**src/rtl/cla_pg_stage_if.sv**
```systemverilog
// Operand/result bundle for the CLA propagate/generate stage.
// master drives operands and out_ready; slave is the stage itself.
interface cla_pg_stage_if #(
    parameter int WIDTH = 16
);
    logic                   in_valid;
    logic                   in_ready;
    logic [WIDTH-1:0]       a;
    logic [WIDTH-1:0]       b;
    logic                   cin;
    logic                   sub;
    logic                   out_valid;
    logic                   out_ready;
    logic [WIDTH-1:0]       p;
    logic [WIDTH-1:0]       g;
    logic                   c0;
    logic [WIDTH/2-1:0]     grp_p;
    logic [WIDTH/2-1:0]     grp_g;

    modport master (
        output in_valid, a, b, cin, sub, out_ready,
        input  in_ready, out_valid, p, g, c0, grp_p, grp_g
    );

    modport slave (
        input  in_valid, a, b, cin, sub, out_ready,
        output in_ready, out_valid, p, g, c0, grp_p, grp_g
    );
endinterface

```
**src/rtl/cla_pg_stage.sv**
```systemverilog
// Propagate/generate front stage of a carry-lookahead adder/subtractor.
// Results are buffered in a 2-entry FIFO; outputs come only from the head entry.
module cla_pg_stage #(
    parameter int WIDTH = 16,
    parameter int GROUP = 2
) (
    input  logic           clk,
    input  logic           rst_n,
    cla_pg_stage_if.slave  bus
);
    localparam int NGRP = WIDTH / GROUP;

    typedef struct packed {
        logic [WIDTH-1:0] p;
        logic [WIDTH-1:0] g;
        logic             c0;
        logic [NGRP-1:0]  grp_p;
        logic [NGRP-1:0]  grp_g;
    } beat_t;

    beat_t            mem_q [2];
    beat_t            mem_d [2];
    logic [1:0]       cnt_q, cnt_d;
    logic             wr_ptr_q, wr_ptr_d;
    logic             rd_ptr_q, rd_ptr_d;
    logic             in_ready_q, in_ready_d;

    logic [WIDTH-1:0] b_eff;
    logic [WIDTH-1:0] p_new, g_new;
    logic [NGRP-1:0]  grp_p_new, grp_g_new;
    logic             out_valid;
    logic             accept, consume;
    beat_t            head;

    always_comb begin
        b_eff = bus.sub ? ~bus.b : bus.b;
        p_new = bus.a ^ b_eff;
        g_new = bus.a & b_eff;
    end

    for (genvar k = 0; k < NGRP; k++) begin : g_grp
        assign grp_p_new[k] = p_new[2*k+1] & p_new[2*k];
        assign grp_g_new[k] = g_new[2*k+1] | (p_new[2*k+1] & g_new[2*k]);
    end

    assign out_valid = (cnt_q != 2'd0);
    assign accept    = bus.in_valid & in_ready_q;
    assign consume   = out_valid & bus.out_ready;

    always_comb begin
        cnt_d    = cnt_q;
        wr_ptr_d = wr_ptr_q ^ accept;
        rd_ptr_d = rd_ptr_q ^ consume;
        mem_d    = mem_q;
        case ({accept, consume})
            2'b10:   cnt_d = cnt_q + 2'd1;
            2'b01:   cnt_d = cnt_q - 2'd1;
            default: cnt_d = cnt_q;
        endcase
        if (accept) begin
            mem_d[wr_ptr_q] = '{p: p_new, g: g_new, c0: bus.cin | bus.sub,
                                grp_p: grp_p_new, grp_g: grp_g_new};
        end
        // Registered ready looks at next occupancy so a full-edge consume reopens next cycle.
        in_ready_d = (cnt_d != 2'd2);
    end

    always_ff @(posedge clk or negedge rst_n) begin
        if (!rst_n) begin
            mem_q[0]   <= '0;
            mem_q[1]   <= '0;
            cnt_q      <= '0;
            wr_ptr_q   <= 1'b0;
            rd_ptr_q   <= 1'b0;
            in_ready_q <= 1'b0;
        end else begin
            mem_q      <= mem_d;
            cnt_q      <= cnt_d;
            wr_ptr_q   <= wr_ptr_d;
            rd_ptr_q   <= rd_ptr_d;
            in_ready_q <= in_ready_d;
        end
    end

    assign head          = mem_q[rd_ptr_q];
    assign bus.p         = head.p;
    assign bus.g         = head.g;
    assign bus.c0        = head.c0;
    assign bus.grp_p     = head.grp_p;
    assign bus.grp_g     = head.grp_g;
    assign bus.out_valid = out_valid;
    assign bus.in_ready  = in_ready_q;
endmodule

```
**src/flat_wrapper.sv**
```systemverilog
// flat-port wrapper written by rule: the top's interface ports become plain ports
module cla_pg_stage_flat 
#(
    parameter int WIDTH = 16,
    parameter int GROUP = 2
)
  (clk, rst_n, bus_in_valid, bus_a, bus_b, bus_cin, bus_sub, bus_out_ready, bus_in_ready, bus_out_valid, bus_p, bus_g, bus_c0, bus_grp_p, bus_grp_g);
  cla_pg_stage_if #(.WIDTH(WIDTH)) bus_i ();
  input  logic clk;
  input  logic rst_n;
  input wire logic [$bits(bus_i.in_valid)-1:0] bus_in_valid;
  input wire logic [$bits(bus_i.a)-1:0] bus_a;
  input wire logic [$bits(bus_i.b)-1:0] bus_b;
  input wire logic [$bits(bus_i.cin)-1:0] bus_cin;
  input wire logic [$bits(bus_i.sub)-1:0] bus_sub;
  input wire logic [$bits(bus_i.out_ready)-1:0] bus_out_ready;
  output wire logic [$bits(bus_i.in_ready)-1:0] bus_in_ready;
  output wire logic [$bits(bus_i.out_valid)-1:0] bus_out_valid;
  output wire logic [$bits(bus_i.p)-1:0] bus_p;
  output wire logic [$bits(bus_i.g)-1:0] bus_g;
  output wire logic [$bits(bus_i.c0)-1:0] bus_c0;
  output wire logic [$bits(bus_i.grp_p)-1:0] bus_grp_p;
  output wire logic [$bits(bus_i.grp_g)-1:0] bus_grp_g;
  assign bus_i.in_valid = bus_in_valid;
  assign bus_i.a = bus_a;
  assign bus_i.b = bus_b;
  assign bus_i.cin = bus_cin;
  assign bus_i.sub = bus_sub;
  assign bus_i.out_ready = bus_out_ready;
  assign bus_in_ready = bus_i.in_ready;
  assign bus_out_valid = bus_i.out_valid;
  assign bus_p = bus_i.p;
  assign bus_g = bus_i.g;
  assign bus_c0 = bus_i.c0;
  assign bus_grp_p = bus_i.grp_p;
  assign bus_grp_g = bus_i.grp_g;
  cla_pg_stage #(.WIDTH(WIDTH), .GROUP(GROUP)) u_core (.clk(clk), .rst_n(rst_n), .bus(bus_i));
endmodule
```
**config.mk**
```make
export PLATFORM = ihp-sg13g2
export DESIGN_NAME = cla_pg_stage_flat
export DESIGN_NICKNAME = d
export VERILOG_FILES = /design/src/rtl/cla_pg_stage_if.sv /design/src/rtl/cla_pg_stage.sv /design/src/flat_wrapper.sv
export SDC_FILE = /design/constraint.sdc
export NUM_CORES = 1
export LEC_CHECK = 0
export BUFFER_PORTS_ARGS = -buffer_cell sg13g2_buf_2
export CAP_MARGIN = 5
export CORE_ASPECT_RATIO = 1.25
export CORE_MARGIN = 18
export CORE_UTILIZATION = 40
export DETAILED_ROUTE_END_ITERATION = 12
export PLACE_DENSITY = 0.72
export SETUP_SLACK_MARGIN = 0.3
export SLEW_MARGIN = 20
export SYNTH_ARGS = -nofsm -noshare
export SYNTH_HDL_FRONTEND = slang
export SYNTH_SLANG_ARGS = --single-unit
```
**constraint.sdc**
```tcl
create_clock -name clk -period 1.17 [get_ports clk]
set_clock_uncertainty 0.15 [all_clocks]
set_input_delay 0 -clock clk [delete_from_list [all_inputs] [get_ports clk]]
set_output_delay 0 -clock clk [all_outputs]
set_load 0.01 [all_outputs]
```
**ihp-sg13g2_excerpts/config.mk**
```make
# Excerpt of ihp-sg13g2/config.mk
# A value set with ?= is a default, which the design's own settings replace.
export DONT_USE_CELLS += \
sg13g2_lgcp_1 \
sg13g2_sighold \
sg13g2_slgcp_1 \
sg13g2_dfrbp_2
export CORE_MARGIN ?= 17.5
export PLACE_DENSITY ?= 0.65
export MIN_ROUTING_LAYER    ?= Metal2
export MAX_ROUTING_LAYER    ?= Metal5
```
**ihp-sg13g2_excerpts/tech.lef**
```lef
# Excerpt of ihp-sg13g2/lef/sg13g2_tech.lef
LAYER Metal2
  TYPE ROUTING ;
  DIRECTION VERTICAL ;
  PITCH 0.48 ;
  WIDTH 0.20 ;
END Metal2
LAYER Metal3
  TYPE ROUTING ;
  DIRECTION HORIZONTAL ;
  PITCH 0.42 ;
  WIDTH 0.20 ;
END Metal3
LAYER Metal4
  TYPE ROUTING ;
  DIRECTION VERTICAL ;
  PITCH 0.48 ;
  WIDTH 0.20 ;
END Metal4
LAYER Metal5
  TYPE ROUTING ;
  DIRECTION HORIZONTAL ;
  PITCH 0.42 ;
  WIDTH 0.20 ;
END Metal5
# Excerpt of ihp-sg13g2/lef/sg13g2_stdcell.lef
SITE CoreSite
  CLASS CORE ;
  SIZE 0.48 BY 3.78 ;
END CoreSite
```
**ihp-sg13g2_excerpts/setRC.tcl**
```tcl
# Excerpt of ihp-sg13g2/setRC.tcl
# Resistance in kohm and capacitance in pF, per um of wire. Final timing uses extracted values instead.
set_layer_rc -layer Metal2 -resistance 2.53519E-03 -capacitance 1.69121E-04
set_layer_rc -layer Metal3 -resistance 1.54329E-03 -capacitance 1.82832E-04
set_layer_rc -layer Metal4 -resistance 6.31424E-04 -capacitance 1.66454E-04
set_layer_rc -layer Metal5 -resistance 6.84051E-04 -capacitance 8.57431E-05
set_wire_rc -signal -resistance 2.07259E-03 -capacitance 1.73072E-04
set_wire_rc -clock -resistance 2.48603E-03 -capacitance 1.44812E-04
```
**ihp-sg13g2_excerpts/cells.lib**
```liberty
/* Parts of the Liberty data used for synthesis and timing (excerpt, values as in the source). It
   holds, for a selection of cell families, the type with the most total area after synthesis of run
   1. Some cells of the worst setup path after synthesis of run 1 are included. Some of that path's
   arcs have their delay table, with only the index points near the path's slews and loads. Of an
   arc's conditions, only those that set its delay on the path are kept. The other tables are
   samples, cut to their first index points. Everything else is left out. */
/* ihp-sg13g2/lib/sg13g2_stdcell_typ_1p20V_25C.lib */
library (sg13g2_stdcell_typ_1p20V_25C) {
  delay_model : table_lookup;
  capacitive_load_unit (1,pf);
  leakage_power_unit : "1pW";
  time_unit : "1ns";
  voltage_unit : "1V";
  input_threshold_pct_fall : 50;
  input_threshold_pct_rise : 50;
  nom_temperature : 25;
  nom_voltage : 1.2;
  output_threshold_pct_fall : 50;
  output_threshold_pct_rise : 50;
  slew_lower_threshold_pct_fall : 20;
  slew_lower_threshold_pct_rise : 20;
  slew_upper_threshold_pct_fall : 80;
  slew_upper_threshold_pct_rise : 80;
  operating_conditions (sg13g2_stdcell_typ_1p20V_25C) {
    process : 1;
    temperature : 25;
    voltage : 1.2;
  }
  power_lut_template (POWER_7x7ds1) {
    variable_1 : input_transition_time;
    variable_2 : total_output_net_capacitance;
  }
  lu_table_template (TIMING_DELAY_7x7ds1) {
    variable_1 : input_net_transition;
    variable_2 : total_output_net_capacitance;
  }
  power_lut_template (passive_POWER_7x1ds1) {
    variable_1 : input_transition_time;
  }
  cell (sg13g2_and2_1) {
    area : 9.072;
    pin (X) {
      direction : "output";
      function : "(A*B)";
      timing () {
        related_pin : "B";
        timing_sense : positive_unate;
        timing_type : combinational;
        cell_rise (TIMING_DELAY_7x7ds1) {
          index_1 ("0.0186, 0.0966");
          index_2 ("0.001, 0.0234, 0.039");
          values ( \
            "0.0708644, 0.139707, 0.183297", \
            "0.101782, 0.171414, 0.21506" \
          );
        }
      }
    }
    pin (A) {
      direction : "input";
      capacitance : 0.00254256;
    }
    pin (B) {
      direction : "input";
      capacitance : 0.00253612;
    }
  }
  cell (sg13g2_buf_8) {
    area : 23.5872;
    pin (X) {
      direction : "output";
      function : "A";
      timing () {
        related_pin : "A";
        timing_sense : positive_unate;
        timing_type : combinational;
        cell_rise (TIMING_DELAY_7x7ds1) {
          index_1 ("0.0186, 0.0966");
          index_2 ("0.001, 0.1872");
          values ( \
            "0.0558704, 0.128711", \
            "0.0936785, 0.167695" \
          );
        }
      }
    }
    pin (A) {
      direction : "input";
      capacitance : 0.00856578;
    }
  }
  cell (sg13g2_dfrbpq_1) {
    area : 48.9888;
    cell_leakage_power : 510.516;
    pin (Q) {
      direction : "output";
      function : "IQ";
      timing () {
        related_pin : "CLK";
        timing_sense : non_unate;
        timing_type : rising_edge;
        cell_rise (TIMING_DELAY_7x7ds1) {
          index_1 ("0.0186, 0.0966");
          index_2 ("0.001, 0.0234, 0.039");
          values ( \
            "0.156312, 0.221556, 0.264872", \
            "0.193883, 0.259702, 0.303134" \
          );
        }
      }
    }
    pin (CLK) {
      direction : "input";
      capacitance : 0.00276968;
      internal_power () {
        rise_power (passive_POWER_7x1ds1) {
          index_1 ("0.0186, 0.0966");
          values ( \
            "0.0110468, 0.0106605" \
          );
        }
      }
    }
    pin (D) {
      direction : "input";
      capacitance : 0.00141962;
    }
    pin (RESET_B) {
      direction : "input";
      capacitance : 0.00508666;
    }
    ff (IQ,IQN) {
      clear : "RESET_B'";
      clocked_on : "CLK";
      next_state : "D";
    }
  }
  cell (sg13g2_mux2_1) {
    area : 18.144;
    cell_leakage_power : 246.339;
    pin (X) {
      direction : "output";
      function : "(!S*A0)+(S*A1)";
      timing () {
        related_pin : "S";
        timing_sense : negative_unate;
        timing_type : combinational;
        when : "(A0 * !A1)";
        cell_rise (TIMING_DELAY_7x7ds1) {
          index_1 ("0.0186, 0.0966, 0.174");
          index_2 ("0.001, 0.0234, 0.039");
          values ( \
            "0.115562, 0.184804, 0.228487", \
            "0.148863, 0.218209, 0.261906", \
            "0.169573, 0.238893, 0.282511" \
          );
        }
      }
      internal_power () {
        related_pin : "S";
        rise_power (POWER_7x7ds1) {
          index_1 ("0.0186, 0.0966, 0.174");
          index_2 ("0.001, 0.0234, 0.039");
          values ( \
            "0.00907677, 0.00945737, 0.00948487", \
            "0.00898543, 0.00934673, 0.00940513", \
            "0.00895423, 0.00924473, 0.00930633" \
          );
        }
      }
    }
    pin (A0) {
      direction : "input";
      capacitance : 0.00278055;
    }
    pin (A1) {
      direction : "input";
      capacitance : 0.00288461;
    }
    pin (S) {
      direction : "input";
      capacitance : 0.00505031;
    }
  }
  cell (sg13g2_nand2_2) {
    area : 10.8864;
    pin (Y) {
      direction : "output";
      function : "!(A*B)";
      timing () {
        related_pin : "B";
        timing_sense : negative_unate;
        timing_type : combinational;
        cell_fall (TIMING_DELAY_7x7ds1) {
          index_1 ("0.0186, 0.0966, 0.174");
          index_2 ("0.001, 0.0468");
          values ( \
            "0.0335398, 0.133185", \
            "0.0573555, 0.170153", \
            "0.0707263, 0.201703" \
          );
        }
      }
    }
    pin (A) {
      direction : "input";
      capacitance : 0.00559162;
    }
    pin (B) {
      direction : "input";
      capacitance : 0.00571313;
    }
  }
  cell (sg13g2_xor2_1) {
    area : 14.5152;
    cell_leakage_power : 184.817;
    pin (X) {
      direction : "output";
      function : "(A^B)";
    }
    pin (A) {
      direction : "input";
      capacitance : 0.00574527;
    }
    pin (B) {
      direction : "input";
      capacitance : 0.00513561;
    }
  }
}
```
== The excerpt's cells in the synthesized netlist of run 1 ==
{| class="wikitable"
|+ Instances and area
! cell !! count !! area (um^2)
|-
| dfrbpq_1 || 103 || 5045.8
|-
| mux2_1 || 97 || 1760.0
|-
| xor2_1 || 44 || 638.7
|-
| buf_8 || 6 || 141.5
|-
| and2_1 || 8 || 72.6
|-
| nand2_2 || 2 || 21.8
|-
| other types (20) || 274 || 2546.8
|-
| total || 534 || 10227.2
|}

== Slew, load and delay along the worst setup path after synthesis of run 1 ==
Ideal clock, no wire load.

* Path kind: reg-to-reg
* Launch clock arrival: 0.0000 ns

{| class="wikitable"
|+ Arcs
! cell !! pins !! transitions !! input slew (ns) !! output load (pF) !! arc delay (ns) !! output arrival (ns)
|-
| dfrbpq_1 || CLK->Q || rise->rise || 0.0000 || 0.0157 || 0.1900 || 0.1900
|-
| and2_1 || B->X || rise->rise || 0.0735 || 0.0087 || 0.1165 || 0.3066
|-
| buf_8 || A->X || rise->rise || 0.0494 || 0.0269 || 0.0810 || 0.3876
|-
| nand2_2 || B->Y || rise->fall || 0.0282 || 0.0120 || 0.0607 || 0.4483
|-
| buf_8 || A->X || fall->fall || 0.0550 || 0.0462 || 0.0964 || 0.5447
|-
| buf_8 || A->X || fall->fall || 0.0338 || 0.0500 || 0.0876 || 0.6323
|-
| mux2_1 || S->X || fall->rise || 0.0345 || 0.0014 || 0.1236 || 0.7560
|}

* Data arrival time: 0.7560 ns
* Required time: 0.9022 ns
* Setup slack: 0.1462 ns

==> results_dict.tcl, run 1 <==
set metrics [dict create \
    numCtsBuffers 17 \
    placedCellCount 640 \
    grt_pass1_wl_um 33700 \
    synth-compound-area-share_pct 8.90 \
    startpoint "u_core.rd_ptr_q$_DFF_PN0_" \
    post-route-period-util_pct 97.8 \
    n_fill_cell 1197 \
    synth_xor_area_share_pct 7.24 \
    antenna_cells 0 \
    dieArea_sq_mm 0.0384 \
    via_count 4586 \
    hold_ws_ps -97.8 \
    syn_nets 572 \
    p_comb_share_pct 39.2 \
    place.gp.congestion 0.501 \
    critical_path_class "reg2out" \
    slew_violations 0 \
    drv_fanout 1 \
    r2r_end "u_core.mem_q[74]$_DFFE_PN0P_" \
    netSwitchingPower_w 0.00429 \
    finalSetupViolCount 0 \
    track_usage_pct 7.90 \
    ant_nets 0 \
    worst_slew_pin_slew_ps 247 \
    grt_max_degree 17 \
    wl_per_cell_um 31.5 \
    utilization_pct 56.3 \
    end_kind "primary output" \
    ys.warnings.count 1 \
    dpl_worst_slack_ps 60.6 \
    clockBufferDepth 2 \
    outcome "finished with violations" \
    synth-simple-area-share_pct 9.67 \
    crit_end "bus_grp_p[5]" \
    nNetsFinal 764 \
    power.density_mw_per_mm2 1230 \
    max_freq_ghz 0.874 \
    grt_pass1_vias 4652 \
    ys.flop_type "dfrbpq_1" \
    synthDistinctLibCells 26 \
    wl_um 23200 \
    worstPathArrival_ps 990 \
    synth.most_common_cell "dfrbpq_1" \
    syn_inst 534 \
    pwr-share-seq_pct 42.6 \
    min_path_type "in2reg" \
    ios 89 \
    drt_first_pass_iters 4 \
    n_tap_cell 0 \
    metal3_length_um 8880 \
    violations "negative hold slack, max-fanout violations" \
    h-tree-depth 4 \
    drive_gt1_share_pct 28.8 \
    cts.clk_slew.worst_paths_ps 30 \
    synth_top_area_cell "dfrbpq_1" \
    synthTopCellsByCount "dfrbpq_1, mux2_1, nand2_1, o21ai_1, xor2_1" \
    internal-power_w 0.0133 \
    rsz0062_at_grt "true" \
    cts.sinks 103 \
    place_hpwl_um 15800 \
    ir_worst_vdd_uv 11600 \
    wl_metal2_um 13200 \
    antenna_found_initial 0 \
    num_rows 47 \
    port_buffers 88 \
    cts_root_buf "buf_8" \
    reg2reg_depth 7 \
    avgViaCountPerCell 6.21 \
    required_ps 1020 \
    fin_cells 739 \
    r2r_slack_ps 60 \
    area_growth_pct 39.5 \
    synth-seq-area-share_pct 49.3 \
    finalPower_w 0.0176 \
    wl_metal4_um 1110 \
    drv_cap 0 \
    finalWorstSetupSlack_ps 26.3 \
    clockPowerShare_pct 18.2 \
    slew_headroom_pct 90.1 \
    synth_seq_cells 103 \
    fp.dieH_um 215 \
    rr_startpoint "u_core.bus.in_ready$_DFF_PN0_" \
    cts_tree "built" \
    worst_setup_path_start_kind "flop" \
    synth_comb_area_leader "multiplexers" \
    synth_area_per_cell_sq_um 19.2 \
    cp_max_fo 8 \
    synth_top_area_share_pct 49.3 \
    dr.first_iter.drc_count 240 \
    fin_crit_ps 1140 \
    hold_violations 2 \
    coreArea_sq_mm 0.0253 \
    leakagePower_nw 856 \
    synthMuxAreaShare_pct 17.2 \
    start_util_pct 40.4 \
    die_x_um 179 \
    p_sw_share_pct 24.4 \
    drc 0 \
    setup_tns_ps 0 \
    hold_buffers 45 \
    clock_latency_ps 290 \
    syn_area_sq_mm 0.0102 \
    synth_area_leaders "dfrbpq_1, mux2_1, xor2_1" \
    gr-total-overflow 0 \
]
sequential cells by signal, summed over array words and instances, names as in the netlist:
name and flops:
u_core.rd_ptr_q 1, u_core.wr_ptr_q 1, u_core.bus.in_ready 1, u_core.cnt_q 2, u_core.mem_q 98
placed cells by master, fill, tap and decap left out, types with 8 or more instances in the layout:
| cell | instances |
|---|---|
| dlygate4sd3_1 | 43 |
| mux2_1 | 92 |
| buf_8 | 30 |
| nand2_1 | 42 |
| dfrbpq_1 | 101 |
| nand3_1 | 8 |
| inv_1 | 24 |
| a21oi_1 | 8 |
| xor2_1 | 44 |
| buf_1 | 32 |
| buf_2 | 95 |
| buf_16 | 44 |
| nor2b_1 | 17 |
| nand2_2 | 27 |
| o21ai_1 | 61 |
| a21o_1 | 8 |
| nor3_1 | 8 |
| a22oi_1 | 16 |
repair_timing:
action,4_1_cts,5_1_grt
endpoints found under the setup margin,150,202
setup buffers,18,4
gates resized for setup,137,39
endpoints found under the hold margin,115,2
pin swaps,41,7
per-layer routing:
layer	share of wire, %	vias up	GRT usage (%)
Metal4	4.8	6	0.467
Metal3	38	139	11.0
Metal1	-	2283	-
Metal2	57	2158	21.3
Metal5	0.069	-	0
layout make-up:
cell class | instances | area, sq um | area share (%)
clock buffer | 23 | 793 | 5.56
sequential | 103 | 5050 | 35.4
timing repair buffer | 225 | 3760 | 26.4
clock inverter | 9 | 49.0 | 0.343
multi-input combinational | 363 | 4520 | 31.7
inverter | 16 | 92.5 | 0.648
power groups by stage:
stage	combinational, W	clock [W]	sequential [W]
floorplan	0.00323	0	0.00724
global placement	0.00460	0	0.00739
detailed placement	0.00468	0	0.00745
CTS	0.00647	0.00321	0.00745
global route	0.00734	0.00338	0.00761
finish	0.00688	0.00320	0.00749
cell families after synthesis:
group           Yosys count
buf+inv                  68
compound gates           94
flops                   103
mux                      97
xor+xnor                 51
simple gates            121
worst min path at each step:
| stage | start | cells past startpoint | slack [ps] | endpoint |
|---|---|---|---|---|
| 2_1_floorplan | rst_n | 0 | -50 | u_core.cnt_q[0]$_DFF_PN0_ |
| 3_3_place_gp | bus_out_ready | 2 | 40 | u_core.cnt_q[1]$_DFF_PN0_ |
| 3_5_place_dp | bus_out_ready | 2 | 60 | u_core.cnt_q[1]$_DFF_PN0_ |
| 4_1_cts | bus_b[15] | 4 | -120 | u_core.mem_q[32]$_DFFE_PN0P_ |
| 5_1_grt | bus_b[15] | 4 | -90 | u_core.mem_q[81]$_DFFE_PN0P_ |
| 6_report | bus_b[15] | 4 | -100 | u_core.mem_q[32]$_DFFE_PN0P_ |
through the flow:
stage          instance area [sq um]  hold slack (ps)
2_1_floorplan                  10300            -53.0
3_3_place_gp                   10900             35.9
3_5_place_dp                   10900             59.9
4_1_cts                        13900             -124
5_1_grt                        14300            -85.7
6_report                       14300            -97.8
worst max-delay path, cell delays in order, from the launching register on:
cell and delay (ps):
dfrbpq_2 210, buf_8 100, buf_8 80, mux2_1 190, buf_2 110
Power figures use the tool's default switching activity.
==> inputs of run 2 (changes only) <==
Settings changed: CORE_UTILIZATION 40 to 58, MAX_ROUTING_LAYER from default to Metal4, PLACE_DENSITY 0.72 to 0.95.
==> results_dict.tcl, run 2 (synthesis results as in run 1) <==
set metrics [dict create \
    fin_cells 734 \
    antenna_cells 0 \
    drive_gt1_share_pct 30.7 \
    cts.sinks 103 \
    cts.clk_slew.worst_paths_ps 30 \
    leakagePower_nw 375 \
    reg.largest.list "u_core.mem_q x98, u_core.cnt_q x2" \
    wl_um 33300 \
    cp_max_fo 8 \
    clockBufferDepth 2 \
    n_tap_cell 0 \
    outcome "finished with violations" \
    grt_pass1_wl_um 44700 \
    hold_violations 8 \
    max_freq_ghz 0.843 \
    drt_first_pass_iters 5 \
    avgViaCountPerCell 7.57 \
    hold_ws_ps -56.7 \
    r2r_slack_ps 0 \
    wl_metal4_um 4680 \
    fp.dieH_um 184 \
    worst_setup_path_start_kind "flop" \
    drv_cap 0 \
    h-tree-depth 4 \
    final_common_cell "buf_2" \
    end_kind "primary output" \
    grt_max_degree 17 \
    worst_slew_pin_slew_ps 223 \
    num_rows 39 \
    drv_fanout 1 \
    violations "negative hold slack, max-fanout violations, negative setup slack" \
    ios 89 \
    start_util_pct 58.8 \
    min_path_type "in2reg" \
    fin_crit_ps 1190 \
    finalWorstSetupSlack_ps -16.6 \
    slew_violations 0 \
    area_growth_pct 42.0 \
    post-route-period-util_pct 101 \
    cts_root_buf "buf_8" \
    critical_path_class "reg2out" \
    hold_buffers 43 \
    place.gp.congestion 0.618 \
    grt_pass1_vias 5350 \
    ir_worst_vdd_uv 25100 \
    numCtsBuffers 17 \
    placedCellCount 633 \
    drc 0 \
    metal3_length_um 12600 \
    cts_tree "built" \
    dieArea_sq_mm 0.0286 \
    worstPathArrival_ps 1040 \
    track_usage_pct 20.3 \
    die_x_um 155 \
    slew_headroom_pct 91.1 \
    clock_latency_ps 300 \
    via_count 5558 \
    place_hpwl_um 15800 \
    wl_metal2_um 16000 \
    gr-total-overflow 0 \
    port_buffers 88 \
    required_ps 1020 \
    antenna_found_initial 0 \
    power.density_mw_per_mm2 1290 \
    largest_reg_flops 98 \
    final_cell_mix "buf_2, dfrbpq_1, mux2_1" \
    rsz0062_at_grt "true" \
    top_register "u_core.mem_q" \
    wl_per_cell_um 45.3 \
    nNetsFinal 759 \
    coreArea_sq_mm 0.0174 \
    dr.first_iter.drc_count 576 \
    ant_nets 0 \
    finalSetupViolCount 5 \
]
[run 2: changes by cell type in the layout (fill, tap and decap cells not counted), moves of 2 or more]
cell / previous run / this run
buf_16: 44 / 57
buf_8: 30 / 17
buf_1: 32 / 23
buf_2: 95 / 102
nand2_1: 42 / 35
nand2_2: 27 / 34
dfrbpq_1: 101 / 99
dfrbpq_2: 2 / 4
dlygate4sd2_1: 2 / 0
mux2_1: 92 / 94
mux2_2: 5 / 3
[run 2: through the flow]
stage | setup WS (ps) | instance area [sq um] | util [%] | setup TNS (ps) | total power, W
floorplan | 178 | 10300 | - | 0 | 0.0105
detailed placement | 25.1 | 10900 | 62.6 | 0 | 0.0121
global placement | 98.7 | 10900 | 62.6 | 0 | 0.0118
CTS | 1.56 | 13900 | 80.1 | 0 | 0.0174
finish | -16.6 | 14500 | 83.5 | -40.3 | 0.0187
global route | -77.9 | 14500 | 83.5 | -1520 | 0.0193
[run 2: per-layer routing]
layer,up-vias,global-route usage (%),part of all wire (%)
Metal1,2271,-,-
Metal2,2747,39.3,48
Metal3,540,19.0,38
Metal4,0,2.93,14
Metal5,-,-,0
[run 2: repair_timing]
item / 4_1_cts / 5_1_grt
pin swaps: 43 / 6
setup buffers: 20 / 6
resized for setup: 150 / 51
hold endpoints to repair: 99 / 12
endpoints found under the setup margin: 151 / 213
[run 2: area by class of cell]
type	count	area [sq um]
fillers	447	2880
inverters	16	92.5
repair buffers	220	4000
flip-flops and latches	103	5050
clock buffers	23	793
multi-input cells	363	4540
clock inverters	9	49.0
[run 2: path summary, 6_finish.rpt]
check,from,endpoint,depth (start not counted)
setup / recovery,u_core.rd_ptr_q$_DFF_PN0_,bus_grp_g[1],4
hold / removal,bus_b[14],u_core.mem_q[80]$_DFFE_PN0P_,4
setup reg to reg,u_core.bus.in_ready$_DFF_PN0_,u_core.mem_q[11]$_DFFE_PN0P_,6
hold reg to reg,u_core.mem_q[68]$_DFFE_PN0P_,u_core.mem_q[68]$_DFFE_PN0P_,2
max in group asynchronous,rst_n,u_core.mem_q[34]$_DFFE_PN0P_,4
min in group asynchronous,rst_n,u_core.mem_q[90]$_DFFE_PN0P_,3
[run 2: critical path, stage by stage (launching register included)]
cell and delay [ps]:
dfrbpq_2 230, buf_16 110, buf_16 80, mux2_2 200, buf_2 100
[run 2: power breakdown]
| group | switching [W] | internal, W |
|---|---|---|
| sequential | 0.000822 | 0.00689 |
| clock | 0.00122 | 0.00213 |
| combinational | 0.00310 | 0.00458 |
==> inputs of run 3 (changes only) <==
Settings changed: TNS_END_PERCENT from default to 1.
==> results_dict.tcl, run 3 (synthesis results as in run 1) <==
set metrics [dict create \
    drv_cap 0 \
    worst_setup_path_start_kind "flop" \
    finalPower_w 0.0181 \
    clock_latency_ps 310 \
    final_cell_mix "dfrbpq_1, buf_2, mux2_1" \
    end_kind "primary output" \
    nNetsFinal 754 \
    grt_pass1_vias 5175 \
    crit_path_max_incr_delay_ps 220 \
    port_buffers 88 \
    avgViaCountPerCell 7.67 \
    cts_root_buf "buf_8" \
    gr-total-overflow 0 \
    post-route-period-util_pct 101 \
    slew_headroom_pct 88.3 \
    place.gp.congestion 0.616 \
    drive_gt1_share_pct 26.6 \
    largest_reg_flops 98 \
    n_tap_cell 0 \
    grt_max_degree 17 \
    antenna_found_initial 0 \
    ir_worst_vdd_uv 11400 \
    cts.sinks 103 \
    start_util_pct 58.8 \
    track_usage_pct 18.4 \
    n_fill_cell 491 \
    drt_first_pass_iters 5 \
    wl_um 32700 \
    fin_area_sq_mm 0.0140 \
    placedCellCount 640 \
    coreArea_sq_mm 0.0174 \
    outcome "finished with violations" \
    fp.dieH_um 184 \
    dr.first_iter.drc_count 692 \
    grt_use_metal3_pct 16.8 \
    h-tree-depth 4 \
    top_register "u_core.mem_q" \
    worstPathArrival_ps 1030 \
    crit_slowest_cell "dfrbpq_2" \
    rsz0062_at_grt "true" \
    required_ps 1020 \
    fin_crit_ps 1180 \
    worst_slew_pin_slew_ps 294 \
    hold_ws_ps -56.3 \
    violations "negative hold slack, max-fanout violations, negative setup slack" \
    via_count 5595 \
    cts.clk_slew.worst_paths_ps 30 \
    max_freq_ghz 0.847 \
    finalWorstSetupSlack_ps -10.9 \
    final_common_cell "dfrbpq_1" \
    min_path_type "in2reg" \
    hold_violations 6 \
    clockBufferDepth 2 \
    wl_per_cell_um 44.8 \
    num_rows 39 \
    critical_path_class "reg2out" \
    reg.largest.list "u_core.mem_q x98, u_core.cnt_q x2" \
    hold_buffers 50 \
    dieArea_sq_mm 0.0286 \
    numCtsBuffers 17 \
    path_cells "buf_8 > buf_1 > mux2_2 > buf_8" \
    dpl-instance-area_sq_mm 0.0109 \
    fin_cells 729 \
    antenna_cells 0 \
    leakagePower_nw 394 \
    cts_tree "built" \
    use_metal4_pct 3.58 \
    area_growth_pct 36.7 \
    drc 0 \
    drv_fanout 1 \
    power.density_mw_per_mm2 1300 \
    ios 89 \
    die_x_um 155 \
    finalSetupViolCount 4 \
    ant_nets 0 \
    setup_tns_ps -25.9 \
    crit_top_cell "buf_8" \
    busiest_layer "Metal2" \
    metal2_usage_pct 35.3 \
    grt_pass1_wl_um 40900 \
    cp_max_fo 7 \
    place_hpwl_um 15600 \
    slew_violations 0 \
]
## run 3: changes by cell type in the layout (fill, tap and decap cells not counted), moves of 5 or more
cell,previous run,this run
dlygate4sd3_1,43,48
buf_2,102,94
buf_16,57,42
buf_1,23,28
nand2_2,34,20
nand2_1,35,49
## run 3: repair_timing
action / in CTS / in global routing
pin swaps: 2 / 40
setup endpoints to repair: 150 / 224
hold endpoints to repair: 105 / 7
gates resized for setup: 30 / 132
setup buffers: 3 / 4
## run 3: cell type report
type                            count  area [sq um]  area share [%]
Clock inverter                      9          49.0           0.350
Inverter                           16          92.5           0.662
Timing Repair Buffer              215          3520            25.2
Multi-Input combinational cell    363          4480            32.0
Clock buffer                       23           793            5.67
Sequential cell                   103          5050            36.1
## run 3: final timing paths
path	startpoint	end	slack [ps]	depth (start not counted)
worst max-delay path	u_core.rd_ptr_q$_DFF_PN0_	bus_p[15]	-10	4
worst min-delay path	bus_b[4]	u_core.mem_q[21]$_DFFE_PN0P_	-60	4
worst max register to register	u_core.bus.in_ready$_DFF_PN0_	u_core.mem_q[30]$_DFFE_PN0P_	10	6
worst min register to register	u_core.mem_q[66]$_DFFE_PN0P_	u_core.mem_q[66]$_DFFE_PN0P_	140	2
max in group asynchronous	rst_n	u_core.mem_q[24]$_DFFE_PN0P_	360	4
min in group asynchronous	rst_n	u_core.bus.in_ready$_DFF_PN0_	50	2
## run 3: metrics by stage
stage | worst slack [ps] | utilization [%]
2_1_floorplan | 178 | -
3_3_place_gp | 119 | 62.9
3_5_place_dp | 58.3 | 62.9
4_1_cts | 32.3 | 73.6
5_1_grt | -54.5 | 80.3
6_report | -10.9 | 80.3
## run 3: report_power, final
group / internal, W / switching [W] / total [W]
clock: 0.00213 / 0.00124 / 0.00337
sequential: 0.00688 / 0.000795 / 0.00768
combinational: 0.00404 / 0.00303 / 0.00707
## run 3: routing by layer
layer   routed length [um]  vias to the layer above
Metal3               12600                      523
Metal2               15500                     2801
Metal4                4470                        0
Metal1                   -                     2271
Metal5                   0                        -
## run 3: critical path, delay by kind of cell (launching register included)
kind,cells,cell delay [ps]
flops,1,220
mux,1,210
buf+inv,3,290
